**src/rtl/conv_seq_pkg.sv**
```systemverilog
// Shared types and width helpers for the convolutional layer frame sequencer.
package conv_seq_pkg;

    typedef enum logic [1:0] {
        IDLE  = 2'd0,
        RUN   = 2'd1,
        DRAIN = 2'd2
    } seq_state_t;

    // Bits needed to hold values 0..n-1, never less than one bit.
    function automatic int LOG2(input int n);
        int w;
        w = 1;
        for (int i = 1; i < 31; i++) begin
            if ((1 << i) < n) begin
                w = i + 1;
            end
        end
        return w;
    endfunction

    // Width of the row/column counters for a given image side.
    function automatic int coord_width(input int image_size);
        return LOG2(image_size);
    endfunction

    // Width of the stride-phase counters for a given stride.
    function automatic int phase_width(input int stride);
        return LOG2(stride);
    endfunction

endpackage

```
**src/rtl/window_position_tracker.sv**
```systemverilog
// Row-major pixel position and stride-phase tracking for one frame.
// win_done / last_pixel describe the pixel that would be accepted this cycle.
module window_position_tracker
    import conv_seq_pkg::*;
#(
    parameter int IMAGE_SIZE  = 28,
    parameter int FILTER_SIZE = 3,
    parameter int STRIDE      = 1
) (
    input  logic clk,
    input  logic rst_n,
    input  logic advance,
    input  logic clear,
    output logic win_done,
    output logic last_pixel
);

    localparam int CW = coord_width(IMAGE_SIZE);
    localparam int PW = phase_width(STRIDE);
    localparam logic [CW-1:0] LAST      = CW'(IMAGE_SIZE - 1);
    localparam logic [CW-1:0] FIRST_WIN = CW'(FILTER_SIZE - 1);
    localparam logic [PW-1:0] PH_LAST   = PW'(STRIDE - 1);

    logic [CW-1:0] col;
    logic [CW-1:0] row;
    logic [PW-1:0] col_ph;
    logic [PW-1:0] row_ph;

    // Phase of coordinate coord+1: pinned at 0 until the first full window
    // position, then a wrap-around count so no modulo hardware is needed.
    function automatic logic [PW-1:0] next_phase(input logic [CW-1:0] coord,
                                                 input logic [PW-1:0] ph);
        if (coord < FIRST_WIN) begin
            return '0;
        end else if (ph == PH_LAST) begin
            return '0;
        end else begin
            return ph + 1'b1;
        end
    endfunction

    // Position and phase counters advance once per accepted pixel.
    always_ff @(posedge clk or negedge rst_n) begin
        if (!rst_n) begin
            col    <= '0;
            row    <= '0;
            col_ph <= '0;
            row_ph <= '0;
        end else if (clear) begin
            col    <= '0;
            row    <= '0;
            col_ph <= '0;
            row_ph <= '0;
        end else if (advance) begin
            if (col == LAST) begin
                col    <= '0;
                col_ph <= '0;
                if (row == LAST) begin
                    row    <= '0;
                    row_ph <= '0;
                end else begin
                    row    <= row + 1'b1;
                    row_ph <= next_phase(row, row_ph);
                end
            end else begin
                col    <= col + 1'b1;
                col_ph <= next_phase(col, col_ph);
            end
        end
    end

    assign win_done   = (row >= FIRST_WIN) && (col >= FIRST_WIN) &&
                        (row_ph == '0) && (col_ph == '0);
    assign last_pixel = (row == LAST) && (col == LAST);

endmodule

```
**src/rtl/conv_layer_sequencer.sv**
```systemverilog
// Frame sequencer feeding a convolutional layer under ready/valid flow control.
// Optional consistency checker enabled by defining CONV_SEQ_CHECK_EN.
module conv_layer_sequencer
    import conv_seq_pkg::*;
#(
    parameter int IMAGE_SIZE  = 28,
    parameter int FILTER_SIZE = 3,
    parameter int STRIDE      = 1,
    parameter int D_WIDTH     = 8,
    parameter int D_CHANNELS  = 1,
    parameter int Q_WIDTH     = 16,
    parameter int Q_CHANNELS  = 4
) (
    input  logic                             clk,
    input  logic                             rst_n,
    input  logic                             start,
    input  logic [D_WIDTH*D_CHANNELS-1:0]    in_data,
    input  logic                             in_valid,
    output logic                             in_ready,
    output logic [D_WIDTH*D_CHANNELS-1:0]    layer_in_data,
    output logic                             layer_clk_en,
    input  logic [Q_WIDTH*Q_CHANNELS-1:0]    layer_out_data,
    input  logic                             layer_valid,
    output logic [Q_WIDTH*Q_CHANNELS-1:0]    out_data,
    output logic                             out_valid,
    input  logic                             out_ready,
    output logic                             busy,
    output logic                             frame_done,
    output logic                             seq_err
);

    seq_state_t state;
    seq_state_t state_next;
    logic       win_pend;
    logic       cap;
    logic       accept;
    logic       win_done;
    logic       last_pixel;
    logic       frame_start;

    // A finished window is taken into the output register whenever that
    // register is empty or being emptied this cycle.
    assign cap          = win_pend && (!out_valid || out_ready);
    assign in_ready     = (state == RUN) && (!win_pend || cap);
    assign accept       = in_valid && in_ready;
    assign layer_clk_en = accept;
    assign layer_in_data = in_data;
    assign busy         = (state != IDLE);
    assign frame_start  = (state == IDLE) && start;

    window_position_tracker #(
        .IMAGE_SIZE (IMAGE_SIZE),
        .FILTER_SIZE(FILTER_SIZE),
        .STRIDE     (STRIDE)
    ) u_tracker (
        .clk       (clk),
        .rst_n     (rst_n),
        .advance   (accept),
        .clear     (frame_start),
        .win_done  (win_done),
        .last_pixel(last_pixel)
    );

    // Next-state decode; frame_done marks the DRAIN to IDLE transition.
    always_comb begin
        state_next = state;
        frame_done = 1'b0;
        case (state)
            IDLE:  if (start) state_next = RUN;
            RUN:   if (accept && last_pixel) state_next = DRAIN;
            DRAIN: begin
                if (!win_pend && !out_valid) begin
                    state_next = IDLE;
                    frame_done = 1'b1;
                end
            end
            default: state_next = IDLE;
        endcase
    end

    // Sequencer state register.
    always_ff @(posedge clk or negedge rst_n) begin
        if (!rst_n) begin
            state <= IDLE;
        end else begin
            state <= state_next;
        end
    end

    // Pending-window flag and one-entry output register.
    always_ff @(posedge clk or negedge rst_n) begin
        if (!rst_n) begin
            win_pend  <= 1'b0;
            out_valid <= 1'b0;
            out_data  <= '0;
        end else begin
            if (accept && win_done) begin
                win_pend <= 1'b1;
            end else if (cap) begin
                win_pend <= 1'b0;
            end
            if (cap) begin
                out_valid <= 1'b1;
                out_data  <= layer_out_data;
            end else if (out_ready) begin
                out_valid <= 1'b0;
            end
        end
    end

`ifdef CONV_SEQ_CHECK_EN
    localparam int PCW = LOG2(IMAGE_SIZE * IMAGE_SIZE + 1);
    localparam logic [PCW-1:0] PIX_TOTAL = PCW'(IMAGE_SIZE * IMAGE_SIZE);

    logic           acc_d;
    logic [PCW-1:0] pix_cnt;

    // Sticky checker: layer valid must track the window flag one cycle after
    // each acceptance, and each frame must consume exactly one full image.
    always_ff @(posedge clk or negedge rst_n) begin
        if (!rst_n) begin
            acc_d   <= 1'b0;
            pix_cnt <= '0;
            seq_err <= 1'b0;
        end else begin
            acc_d <= accept;
            if (frame_start) begin
                pix_cnt <= '0;
            end else if (accept) begin
                pix_cnt <= pix_cnt + 1'b1;
            end
            if (acc_d && (layer_valid != win_pend)) begin
                seq_err <= 1'b1;
            end
            if (frame_done && (pix_cnt != PIX_TOTAL)) begin
                seq_err <= 1'b1;
            end
        end
    end
`else
    logic unused_layer_valid;
    assign unused_layer_valid = layer_valid;
    assign seq_err = 1'b0;
`endif

endmodule

```
**config.mk**
```make
export PLATFORM = asap7
export DESIGN_NAME = conv_layer_sequencer
export DESIGN_NICKNAME = d
export VERILOG_FILES = /design/src/rtl/conv_seq_pkg.sv /design/src/rtl/window_position_tracker.sv /design/src/rtl/conv_layer_sequencer.sv
export SDC_FILE = /design/constraint.sdc
export NUM_CORES = 1
export LEC_CHECK = 0
export BUFFER_PORTS_ARGS = -buffer_cell BUFx2_ASAP7_75t_R
export CORE_MARGIN = 1.2
export CORE_UTILIZATION = 55
export CORNER = BC
export CTS_BUF_LIST = BUFx8_ASAP7_75t_R BUFx16f_ASAP7_75t_R
export DETAILED_ROUTE_END_ITERATION = 10
export GPL_TIMING_DRIVEN = 1
export PLACE_DENSITY = 0.88
export SKIP_LAST_GASP = 1
export SLEW_MARGIN = 10
export SYNTH_ARGS = -nofsm -noshare
export SYNTH_HDL_FRONTEND = slang
export SYNTH_SLANG_ARGS = --single-unit
```
**constraint.sdc**
```tcl
# times in ps, capacitances in fF
create_clock -name clk -period 540 [get_ports clk]
set_input_delay 81 -clock clk [delete_from_list [all_inputs] [get_ports clk]]
set_output_delay 81 -clock clk [all_outputs]
set_load 1 [all_outputs]
```
# After elaboration in Yosys (flattened, before gate mapping)
# Index checks and enable logic that the tools add are counted.
# Widths: inputs -> output; s select.
# classes
bitwise,2
order_cmp,4
n_reduce_logical,23
n_mux,28
eq_ne,7
addsub,4
# ops
cell,n
$mux 5,7
$mux 1,17
$logic_and 1x1->1,11
$add 5x1->5 const B,2
$eq 5x5->1 const B,2
$ge 5x2->1 const B,2
$lt 5x2->1 const B,2
$reduce_bool 2->1,5
$mux 2,3
$pmux 2 s3,1
$ne 2x2->1 const B,2
$reduce_and 3->1,1
$add 1x1->1 const B,2
$eq 2x1->1 const B,1
$eq 2x2->1 const B,1
$logic_not 1->1,2
$logic_not 2->1,1
$logic_or 1x1->1,2
$ne 2x1->1 const B,1
$not 1->1,2
$reduce_and 2->1,1
# word_totals
inputBits,78
word_cells,76
out_inout_bits,78
ff_bits,80

# Logic depth before layout (Yosys ltp)
# Gate-level depths: netlist of run 1.
# logic_depth
ltp_word,9
depth_mapped,7
mapped_depth_nobuf,5

# Cells and area by module
# A second synthesis of run 1 with hierarchy kept.
# unflattened
cells_unflattened,377
hier_area_um2,54.646
# by_module_without_submodules
mod,n_inst,cells_each,seq_area_each_um2,area_each_um2
conv_layer_sequencer,1,311,25.777,45.723
window_position_tracker,1,66,3.791,8.923

# Worst setup path after synthesis of run 1
# OpenSTA, ideal clock, no wires.
# synth_timing
path_type,input to output
startpoint,in out_ready
endpoint,out layer_clk_en
stages,4
arrival_time_ps,142.3
n_path_buf,1
path_slack_ps,316.7
t_required_ps,459.0
path_cell_list,NOR3x1 -> OR3x1 -> BUFx6f -> INVx5
# synth_via
elab_chain_len,5
# synth_rtl
element,line,source
from (decl),conv_layer_sequencer.sv:26,"input logic out_ready,"
$logic_or 1x1->1,conv_layer_sequencer.sv:43,assign cap = win_pend && (!out_valid || out_ready);
$logic_and 1x1->1,conv_layer_sequencer.sv:43,
$logic_or 1x1->1,conv_layer_sequencer.sv:44,assign in_ready = (state == RUN) && (!win_pend || cap);
$logic_and 1x1->1,conv_layer_sequencer.sv:44,
$logic_and 1x1->1,conv_layer_sequencer.sv:45,assign accept = in_valid && in_ready;
to (decl),conv_layer_sequencer.sv:21,"output logic layer_clk_en,"
# No other way between the ends.

# Worst setup path after layout of run 1
# layout_timing
startpoint,reg out_valid
endpoint,out layer_clk_en
# layout_via
elab_chain_len,6
# layout_rtl
element,line,source
from (decl),conv_layer_sequencer.sv:25,"output logic out_valid,"
from (signal assigned),conv_layer_sequencer.sv:94,out_valid <= 1'b0;
from (signal assigned),conv_layer_sequencer.sv:103,out_valid <= 1'b1;
from (signal assigned),conv_layer_sequencer.sv:106,out_valid <= 1'b0;
$logic_not 1->1,conv_layer_sequencer.sv:43,
$logic_or 1x1->1,conv_layer_sequencer.sv:43,
$logic_and 1x1->1,conv_layer_sequencer.sv:43,
$logic_or 1x1->1,conv_layer_sequencer.sv:44,
$logic_and 1x1->1,conv_layer_sequencer.sv:44,
$logic_and 1x1->1,conv_layer_sequencer.sv:45,
# No other way between the ends.

==> run summary, run 1 <==
* **most frequent cells in the layout** BUFx2, INVx1, DFFASRHQNx1, TIEHIx1, NOR2x1
* **worst slack on hold paths** 45.0 ps
* **class of the most critical hold timing path** flop to flop
* **yosys warns** 1
* **TritonCTS Buffers** 9
* **post-synth top area cell** DFFASRHQNx1
* **floorplan die area** 149 um^2
* **source of the worst hold timing path** win_pend$_DFFE_PN0P_
* **combined area of all synthesized cells** 52.8 um^2
* **Data arrival, critical path** 202 ps
* **max-slew violations** 0
* **number of distinct library cells after synthesis** 28
* **delay of the slowest critical-path stage** 57 ps
* **total gr overflow** 0
* **Clk network pwr share** 0.152
* **Area growth syn-to-layout** 30.8%
* **number of standard cells after synthesis** 371
* **fillers** 498
* **setup repair after global routing missed its margin** no
* **switching power share of the total** 0.340
* **Slew @ Worst Pin** 226 ps
* **peak supply drop** 4.23 mV
* **setup-violating endpoint count in the final report** 0
* **number of hold-repair buffers added at the cts stage** 0
* **Die Ht** 12.2 um
* **CTS tree** done
* **pin count of the biggest net entering global routing** 79
* **DPL Wire Length** 831 um
* **Slew Limit Headroom** 0.295
* **port bufs** 137
* **Rows** 35
* **wire length after detailed routing** 1.07 mm
* **post-CTS setup buffer count** 0
* **series of cell instances along the critical path** NOR3x1 > OR3x1 > INVx5 > BUFx2
* **power density over the cells** 14800 nW/um^2
* **global-route wire length before repair** 1.68 mm
* **Detail Route Antenna Nets** 0
* **post-cts sizing count** 0
* **CTS max path bufs** 2
* **area of the placeable core** 91.9 um^2
* **clock network latency to the later pin of the worst-skew pair** 40 ps
* **final-layout setup total negative slack** 0 ps
* **total number of vias** 3772
* **clock slew seen by the registers of the worst setup and hold paths** 12 ps
* **Clock Skews** 2.24 ps
* **leakage power figure** 29.9 nW
* **routability-driven placement congestion ratio** 0.557
* **CP startpoint kind** flop
* **via count normalized by instance count** 5.82
* **fraction of power consumed by combinational cells** 0.420
* **FF-to-FF Start** win_pend$_DFFE_PN0P_
* **Starting Density** 0.574
* **number of detailed-routing iterations run before antenna repair** 4
* **CTS Sinks** 78
* **max_cap viols** 0
* **Net Sw Power** 0.348 mW
* **min cycle time layout** 283 ps
* **number of remaining DRC errors** 0
* **dominant cells by area after synthesis** DFFASRHQNx1, NOR2x1, AO21x1
* **top cell type's share of synthesized area** 0.560
* **vias in the first global route** 3635
* **critical path class** flop to primary output
* **mean cell area of the mapped netlist** 0.142 um^2
* **sequential share of the synthesized area** 0.560
* **part of the total power dissipated in sequential elements** 0.429
* **maximum operating frequency** 3.53 GHz
* **FF+latch count, synth** 78
* **drt initial violations** 162
* **detail-routed net length per standard cell** 1.65 um
* **leading cell type in the layout, fill and taps excluded** BUFx2
* **fin crit share** 0.525
* **Slowest-stage cell, CP** DFFASRHQNx1
* **number of H-tree levels** 3
* **status** finished, final reports clean
* **final hold violation count** 0
* **Diodes inserted** 0
* **Critical path origin** out_valid$_DFFE_PN0P_
* **required time of the worst setup path** 459 ps
* **fraction of layout instances using a drive strength above 1** 0.298
* **root cell of the clock tree** BUFx8
* **die width** 12.2 um
* **internal cell power** 0.674 mW
* **peak fanout along the critical path** 8
* **number of top-level pins** 156
* **Total GRT Usage** 0.0866
* **critical path capture point type** primary output
* **fin nets** 653
-- logic make-up (layout without fill, tap and decap cells) --
| kind of cell | Yosys count | after routing | synth area share |
|---|---|---|---|
| flops | 78 | 78 | 0.560 |
| compound gates | 81 | 81 | 0.151 |
| other cells | 2 | 79 | 0.00166 |
| simple gates | 105 | 105 | 0.180 |
| xor+xnor | 1 | 1 | 0.00304 |
| buf+inv | 104 | 234 | 0.104 |
-- stage by stage --
stage / setup WS, ps / instances / area, um^2 / utilization / power, mW
4_1_cts: 259 / 646 / 68.4 / 0.744 / 1.03
3_5_place_dp: 239 / 632 / 66.4 / 0.723 / 0.872
6_report: 257 / 648 / 69.0 / 0.751 / 1.02
2_1_floorplan: 317 / 448 / 56.1 / - / 0.723
5_1_grt: 251 / 648 / 69.0 / 0.751 / 1.06
3_3_place_gp: 243 / 632 / 66.4 / 0.723 / 0.863
-- cells in the mapped netlist (all sizes together) --
library cell,count
NAND2,6
AND2,4
NOR2,68
OR3,6
XNOR2,1
TIELO,1
OA21,3
AO31,4
BUF,25
OR4,1
AND5,1
AO21,67
TIEHI,1
INV,79
AND4,3
OAI21,2
OR2,2
AO32,1
OA33,1
DFFASRHQN,78
AND3,8
NOR3,1
OR5,5
AOI21,3
-- critical path, delay by kind of cell, from the launching register on --
kind	cells	cell delay (ps)
buffers and inverters	2	36
DFF	1	57
and+or+nand+nor	2	66
-- flip-flops by register name (all words and copies together) (netlist names) --
register	cells
state	2
u_tracker.row	5
u_tracker.col	5
out_data	64
win_pend	1
out_valid	1
-- power groups by stage --
| stage | sequential (mW) | clock [mW] | combinational, mW |
|---|---|---|---|
| after floorplan | 0.434 | 0 | 0.289 |
| after global placement | 0.441 | 0 | 0.421 |
| after detailed placement | 0.443 | 0 | 0.429 |
| after CTS | 0.440 | 0.158 | 0.431 |
| after global routing | 0.445 | 0.163 | 0.452 |
| final | 0.438 | 0.155 | 0.429 |
-- cell type report --
cell class	instances	area, um^2	share of cell area
Clock buffer	9	1.57	0.0228
Clock inverter	5	0.350	0.00507
Inverter	79	3.53	0.0511
Multi-Input combinational cell	187	17.6	0.255
Sequential cell	78	29.6	0.429
Tap cell	70	2.04	0.0296
Tie cell	79	3.46	0.0501
Timing Repair Buffer	141	10.9	0.157
-- worst paths after layout --
| path | endpoint | slack (ps) | depth (start not counted) |
|---|---|---|---|
| setup reg to reg | out_data[54]$_DFFE_PN0P_ | 261 | 5 |
| setup / recovery | layer_clk_en | 257 | 4 |
| max in group asynchronous | out_data[0]$_DFFE_PN0P_ | 410 | 3 |
| hold reg to reg | out_valid$_DFFE_PN0P_ | 45 | 1 |
| hold / removal | out_valid$_DFFE_PN0P_ | 45 | 1 |
| min in group asynchronous | out_data[27]$_DFFE_PN0P_ | 47 | 1 |
-- metal layers --
layer  GRT usage  wire (um)  vias up
M7             0          0        -
M5        0.0439         80        4
M4        0.0335        126       97
M2         0.190        370     1935
M3         0.161        489      268
M6       0.00126          0        0
M1             -          -     1468
Note: power is estimated with default switching activity, not from simulation.
==> run 2: changes to the inputs <==
--- a/config.mk
+++ b/config.mk
@@ -5,14 +5,15 @@
 export SDC_FILE = /design/constraint.sdc
 export NUM_CORES = 1
 export LEC_CHECK = 0
+export ABC_AREA = 1
 export BUFFER_PORTS_ARGS = -buffer_cell BUFx2_ASAP7_75t_R
 export CORE_MARGIN = 1.2
-export CORE_UTILIZATION = 55
+export CORE_UTILIZATION = 51
 export CORNER = BC
 export CTS_BUF_LIST = BUFx8_ASAP7_75t_R BUFx16f_ASAP7_75t_R
 export DETAILED_ROUTE_END_ITERATION = 10
 export GPL_TIMING_DRIVEN = 1
-export PLACE_DENSITY = 0.88
+export PLACE_DENSITY = 0.82
 export SKIP_LAST_GASP = 1
 export SLEW_MARGIN = 10
 export SYNTH_ARGS = -nofsm -noshare
==> constraint.sdc (replaced) <==
# times in ps, capacitances in fF
create_clock -name clk -period 290 [get_ports clk]
set_input_delay 43.5 -clock clk [delete_from_list [all_inputs] [get_ports clk]]
set_output_delay 43.5 -clock clk [all_outputs]
set_load 1 [all_outputs]
==> run summary, run 2 <==
* **max FFs per register** 64
* **number of top-level pins** 156
* **area of the placeable core** 103 um^2
* **number of hold-repair buffers added at the cts stage** 0
* **source of the worst hold timing path** out_ready
* **power density over the cells** 26900 nW/um^2
* **leading cell type in the layout, fill and taps excluded** BUFx2
* **Critical path origin** win_pend$_DFFE_PN0P_
* **fraction of layout instances using a drive strength above 1** 0.277
* **floorplan die area** 164 um^2
* **number of detailed-routing iterations run before antenna repair** 4
* **class of the most critical hold timing path** input pin to flop
* **global-route wire length before repair** 1.79 mm
* **number of standard cells after synthesis** 395
* **total number of vias** 3969
* **fin nets** 679
* **dominant cells by area after synthesis** DFFASRHQNx1, NOR2x1, AO21x1
* **clock network latency to the later pin of the worst-skew pair** 40 ps
* **Detail Route Antenna Nets** 0
* **CTS Sinks** 78
* **status** finished, final reports clean
* **post-CTS setup buffer count** 0
* **fillers** 554
* **max-slew violations** 0
* **combined area of all synthesized cells** 55.0 um^2
* **die width** 12.8 um
* **most frequent cells in the layout** BUFx2, INVx1, DFFASRHQNx1, TIEHIx1, NOR2x1
* **Data arrival, critical path** 180 ps
* **fin crit share** 0.771
* **via count normalized by instance count** 5.84
* **required time of the worst setup path** 247 ps
* **Most used DFF post-synth** DFFASRHQNx1
* **synth cell count leaders** INVx1, DFFASRHQNx1, NOR2x1
* **clock slew seen by the registers of the worst setup and hold paths** 13 ps
* **number of H-tree levels** 3
* **vias in the first global route** 3761
* **max_cap viols** 0
* **port bufs** 137
* **setup repair after global routing missed its margin** no
* **setup-violating endpoint count in the final report** 0
* **critical path class** flop to primary output
* **Total GRT Usage** 0.0835
* **yosys warns** 1
* **wire length after detailed routing** 1.12 mm
* **Diodes inserted** 0
* **CTS max path bufs** 2
* **final hold violation count** 0
* **most common cell in the netlist** INVx1
* **placed cell count** 664
* **peak supply drop** 9.34 mV
* **sequential share of the synthesized area** 0.537
* **drt initial violations** 92
* **Post-Layout Cell Count** 680
* **utilization of the core after routing** 0.696
* **leakage power figure** 33.2 nW
* **Area growth syn-to-layout** 30.3%
* **TritonCTS Buffers** 9
* **top cell type's share of synthesized area** 0.537
* **detail-routed net length per standard cell** 1.64 um
* **post-synth top area cell** DFFASRHQNx1
* **FF+latch count, synth** 78
* **peak fanout along the critical path** 5
* **root cell of the clock tree** BUFx8
* **Slew @ Worst Pin** 121 ps
* **Rows** 37
* **mean cell area of the mapped netlist** 0.139 um^2
* **DPL Wire Length** 874 um
* **number of remaining DRC errors** 0
* **routability-driven placement congestion ratio** 0.544
* **pin count of the biggest net entering global routing** 46
* **FF-to-FF Start** out_valid$_DFFE_PN0P_
* **Slew Limit Headroom** 0.623
* **Starting Density** 0.534
* **Die Ht** 12.8 um
* **maximum operating frequency** 4.47 GHz
* **min cycle time layout** 224 ps
* **Largest Register** out_data
* **Clock Skews** 2.40 ps
* **number of distinct library cells after synthesis** 24
* **post-synthesis async set-or-reset flop share** 1.00
* **final-layout setup total negative slack** 0 ps
* **post-cts sizing count** 0
* **total gr overflow** 0
* **critical path capture point type** primary output
* **Total Power Consumption** 1.93 mW
* **largest registers** out_data x64, u_tracker.col x5, u_tracker.row x5
* **CTS tree** done
* **CP startpoint kind** flop
## run 2: changes by cell type after synthesis, moves of 5 or more
cell	delta
OR3x1	-6
NOR2x1	+6
AOI21x1	+5
NAND2x1	+18
OAI21x1	+14
OR5x1	-5
AND3x1	-6
## run 2: area by class of cell
| cell class | instances | area (um^2) | area share |
|---|---|---|---|
| Tap cell | 74 | 2.16 | 0.0301 |
| Timing Repair Buffer | 143 | 10.7 | 0.150 |
| Clock inverter | 6 | 0.452 | 0.00630 |
| Clock buffer | 10 | 1.75 | 0.0244 |
| Tie cell | 79 | 3.46 | 0.0482 |
| Multi-Input combinational cell | 208 | 19.9 | 0.278 |
| Inverter | 82 | 3.63 | 0.0506 |
| Sequential cell | 78 | 29.6 | 0.412 |
## run 2: worst max-delay path, cell delays in order, from the launching register on
cell	delay, ps
DFFASRHQNx1	59
INVx1	25
AOI211x1	32
BUFx2	23
## run 2: final timing paths
path                                                 to  slack (ps)  cells past startpoint
max                                        layer_clk_en          66                      3
min in group asynchronous      out_data[63]$_DFFE_PN0P_          19                      1
max in group asynchronous      out_data[61]$_DFFE_PN0P_         178                      2
max reg2reg                     out_data[1]$_DFFE_PN0P_          71                      5
min reg2reg                u_tracker.col[2]$_DFFE_PN0P_          47                      1
min                               out_valid$_DFFE_PN0P_          10                      2
## run 2: power breakdown
group | total (mW) | switching [mW] | internal (mW)
logic | 0.775 | 0.340 | 0.435
registers | 0.837 | 0.157 | 0.679
clock network | 0.318 | 0.151 | 0.166
## run 2: routing by layer
layer / part of all wire / wire length [um] / track usage
M2: 0.37 / 417 / 0.192
M3: 0.44 / 490 / 0.148
M4: 0.11 / 128 / 0.0322
M5: 0.071 / 79 / 0.0433
M6: 0 / 0 / 0.000764
M7: 0 / 0 / 0
## run 2: logic make-up (layout without fill, tap and decap cells)
family / count (synthesis) / in the layout / synth area share
AO/OA/AOI/OAI: 94 / 94 / 0.165
XOR/XNOR: 4 / 4 / 0.0117
buffers and inverters: 107 / 241 / 0.0996
flip-flops: 78 / 78 / 0.537
other: 2 / 79 / 0.00159
AND/OR/NAND/NOR: 110 / 110 / 0.185
## run 2: metrics by stage
stage	hold slack, ps	setup WS [ps]	instance area, um^2
2_1_floorplan	26.6	112	58.4
5_1_grt	7.94	59.6	71.7
4_1_cts	8.96	66.2	71.7
6_report	10.1	66.4	71.7
3_5_place_dp	46.8	76.8	69.5
3_3_place_gp	46.2	81.5	69.5
==> run 3: changes to the inputs <==
--- a/config.mk
+++ b/config.mk
@@ -5,15 +5,15 @@
 export SDC_FILE = /design/constraint.sdc
 export NUM_CORES = 1
 export LEC_CHECK = 0
-export ABC_AREA = 1
+export ABC_AREA = 0
 export BUFFER_PORTS_ARGS = -buffer_cell BUFx2_ASAP7_75t_R
 export CORE_MARGIN = 1.2
-export CORE_UTILIZATION = 51
+export CORE_UTILIZATION = 46
 export CORNER = BC
 export CTS_BUF_LIST = BUFx8_ASAP7_75t_R BUFx16f_ASAP7_75t_R
 export DETAILED_ROUTE_END_ITERATION = 10
 export GPL_TIMING_DRIVEN = 1
-export PLACE_DENSITY = 0.82
+export PLACE_DENSITY = 0.78
 export SKIP_LAST_GASP = 1
 export SLEW_MARGIN = 10
 export SYNTH_ARGS = -nofsm -noshare
==> constraint.sdc (replaced) <==
# times in ps, capacitances in fF
create_clock -name clk -period 190 [get_ports clk]
set_input_delay 28.5 -clock clk [delete_from_list [all_inputs] [get_ports clk]]
set_output_delay 28.5 -clock clk [all_outputs]
set_load 1 [all_outputs]
==> run summary, run 3 (synthesized netlist as in run 1, its figures left out) <==
* **Rows** 39
* **critical path class** flop to primary output
* **setup repair after global routing missed its margin** yes
* **min cycle time layout** 186 ps
* **number of top-level pins** 156
* **root cell of the clock tree** BUFx8
* **pin count of the biggest net entering global routing** 43
* **total number of vias** 4116
* **CTS tree** done
* **TritonCTS Buffers** 9
* **number of remaining DRC errors** 0
* **area of the placeable core** 112 um^2
* **Detail Route Antenna Nets** 0
* **clock slew seen by the registers of the worst setup and hold paths** 12 ps
* **fin crit share** 0.978
* **setup-violating endpoint count in the final report** 0
* **R2R setup slack** 10 ps
* **vias in the first global route** 3875
* **port bufs** 137
* **drt initial violations** 111
* **M4 Usage GRT** 0.0252
* **peak fanout along the critical path** 5
* **most frequent cells in the layout** BUFx2, DFFASRHQNx1, TIEHIx1
* **CP dominant cell by count** BUFx3
* **post-detailed-placement cell area** 68.0 um^2
* **Diodes inserted** 0
* **max_cap viols** 0
* **multi-input combinational cell area** 17.6 um^2
* **series of cell instances along the critical path** BUFx3 > OR3x1 > AND3x1 > BUFx3
* **largest registers** out_data x64, u_tracker.col x5, u_tracker.row x5
* **max FFs per register** 64
* **placed cell count** 653
* **utilization of the core after routing** 0.665
* **fillers** 563
* **clock network latency to the later pin of the worst-skew pair** 41 ps
* **peak supply drop** 14.9 mV
* **M2 Resource Use GR** 0.175
* **wl on M2** 427 um
* **CTS Sinks** 78
* **die width** 13.1 um
* **via count normalized by instance count** 5.69
* **global-route wire length before repair** 1.86 mm
* **Slowest-stage cell, CP** DFFASRHQNx1
* **wire length after detailed routing** 1.20 mm
* **Starting Density** 0.471
* **length of routed M4 wiring** 101 um
* **Routed M3 length** 580 um
* **Clock Skews** 2.47 ps
* **leakage power figure** 33.8 nW
* **fin nets** 720
* **DPL Wire Length** 895 um
* **Slew Limit Headroom** 0.824
* **routability-driven placement congestion ratio** 0.562
* **Die Ht** 13.1 um
* **required time of the worst setup path** 162 ps
* **critical path capture point type** primary output
* **CP startpoint kind** flop
* **CTS max path bufs** 2
* **grt M3 use** 0.158
* **critical path buffer and inverter count** 2
* **FF-to-FF Start** win_pend$_DFFE_PN0P_
* **Slew @ Worst Pin** 56.4 ps
* **status** finished, final reports clean
* **Total GRT Usage** 0.0826
* **detail-routed net length per standard cell** 1.66 um
* **Area growth syn-to-layout** 41.2%
* **number of detailed-routing iterations run before antenna repair** 3
* **final non-filler cell area** 74.5 um^2
* **number of H-tree levels** 3
* **Largest Register** out_data
* **power density over the cells** 40900 nW/um^2
* **register area** 29.6 um^2
* **maximum operating frequency** 5.38 GHz
* **Data arrival, critical path** 157 ps
* **floorplan die area** 172 um^2
* **total gr overflow** 0
* **delay of the slowest critical-path stage** 47 ps
* **source of the worst hold timing path** layer_out_data[43]
* **Total Power Consumption** 3.04 mW
* **fraction of layout instances using a drive strength above 1** 0.375
* **Post-Layout Cell Count** 724
* **leading cell type in the layout, fill and taps excluded** BUFx2
* **max-slew violations** 0
* **Largest delay share family, worst path** flip-flops
* **class of the most critical hold timing path** input pin to flop
* **Critical path origin** out_valid$_DFFE_PN0P_
* **layer carrying the most global-route usage** M2
* **final hold violation count** 0
## run 3: final cells by class
type                    count  share of cell area
repair buffers            208               0.211
flip-flops and latches     78               0.397
clock buffers              12              0.0282
multi-input cells         187               0.237
clock inverters             3             0.00294
inverters                  79              0.0474
well taps                  78              0.0305
tie cells                  79              0.0464
## run 3: repair_timing
| action | in CTS | in global routing |
|---|---|---|
| pin swaps | 2 | 1 |
| endpoints found under the hold margin | 41 | 24 |
| setup buffers | 3 | 0 |
| resized for setup | 1 | 1 |
| endpoints found under the setup margin | 1 | 1 |
| hold buffers | 29 | 24 |
## run 3: report_power, final
| part | total (mW) | switching [mW] | internal (mW) |
|---|---|---|---|
| Sequential | 1.23 | 0.221 | 1.01 |
| Clock | 0.509 | 0.218 | 0.291 |
| Combinational | 1.31 | 0.580 | 0.725 |
## run 3: path summary, 6_finish.rpt
| check | endpoint | cells after the start |
|---|---|---|
| max in group asynchronous | out_data[31]$_DFFE_PN0P_ | 3 |
| min reg2reg | out_data[52]$_DFFE_PN0P_ | 2 |
| min | out_data[43]$_DFFE_PN0P_ | 2 |
| max reg2reg | state[1]$_DFFE_PN0P_ | 5 |
| max | in_ready | 4 |
| min in group asynchronous | out_data[18]$_DFFE_PN0P_ | 2 |
## run 3: per-layer routing
metal	share of wire	vias up
M2	0.36	2125
M6	0	0
M4	0.084	115
M3	0.48	271
M7	0	-
M5	0.076	2
M1	-	1603
## run 3: stage by stage
step | hold slack [ps] | setup WS, ps | TNS, ps
final | 0.760 | 4.25 | 0
after global routing | 0.140 | -0.502 | -0.502
after CTS | 0.0284 | 1.74 | 0
after detailed placement | 34.8 | 12.7 | 0
after global placement | 34.4 | 14.6 | 0
after floorplan | 11.6 | 12.5 | 0
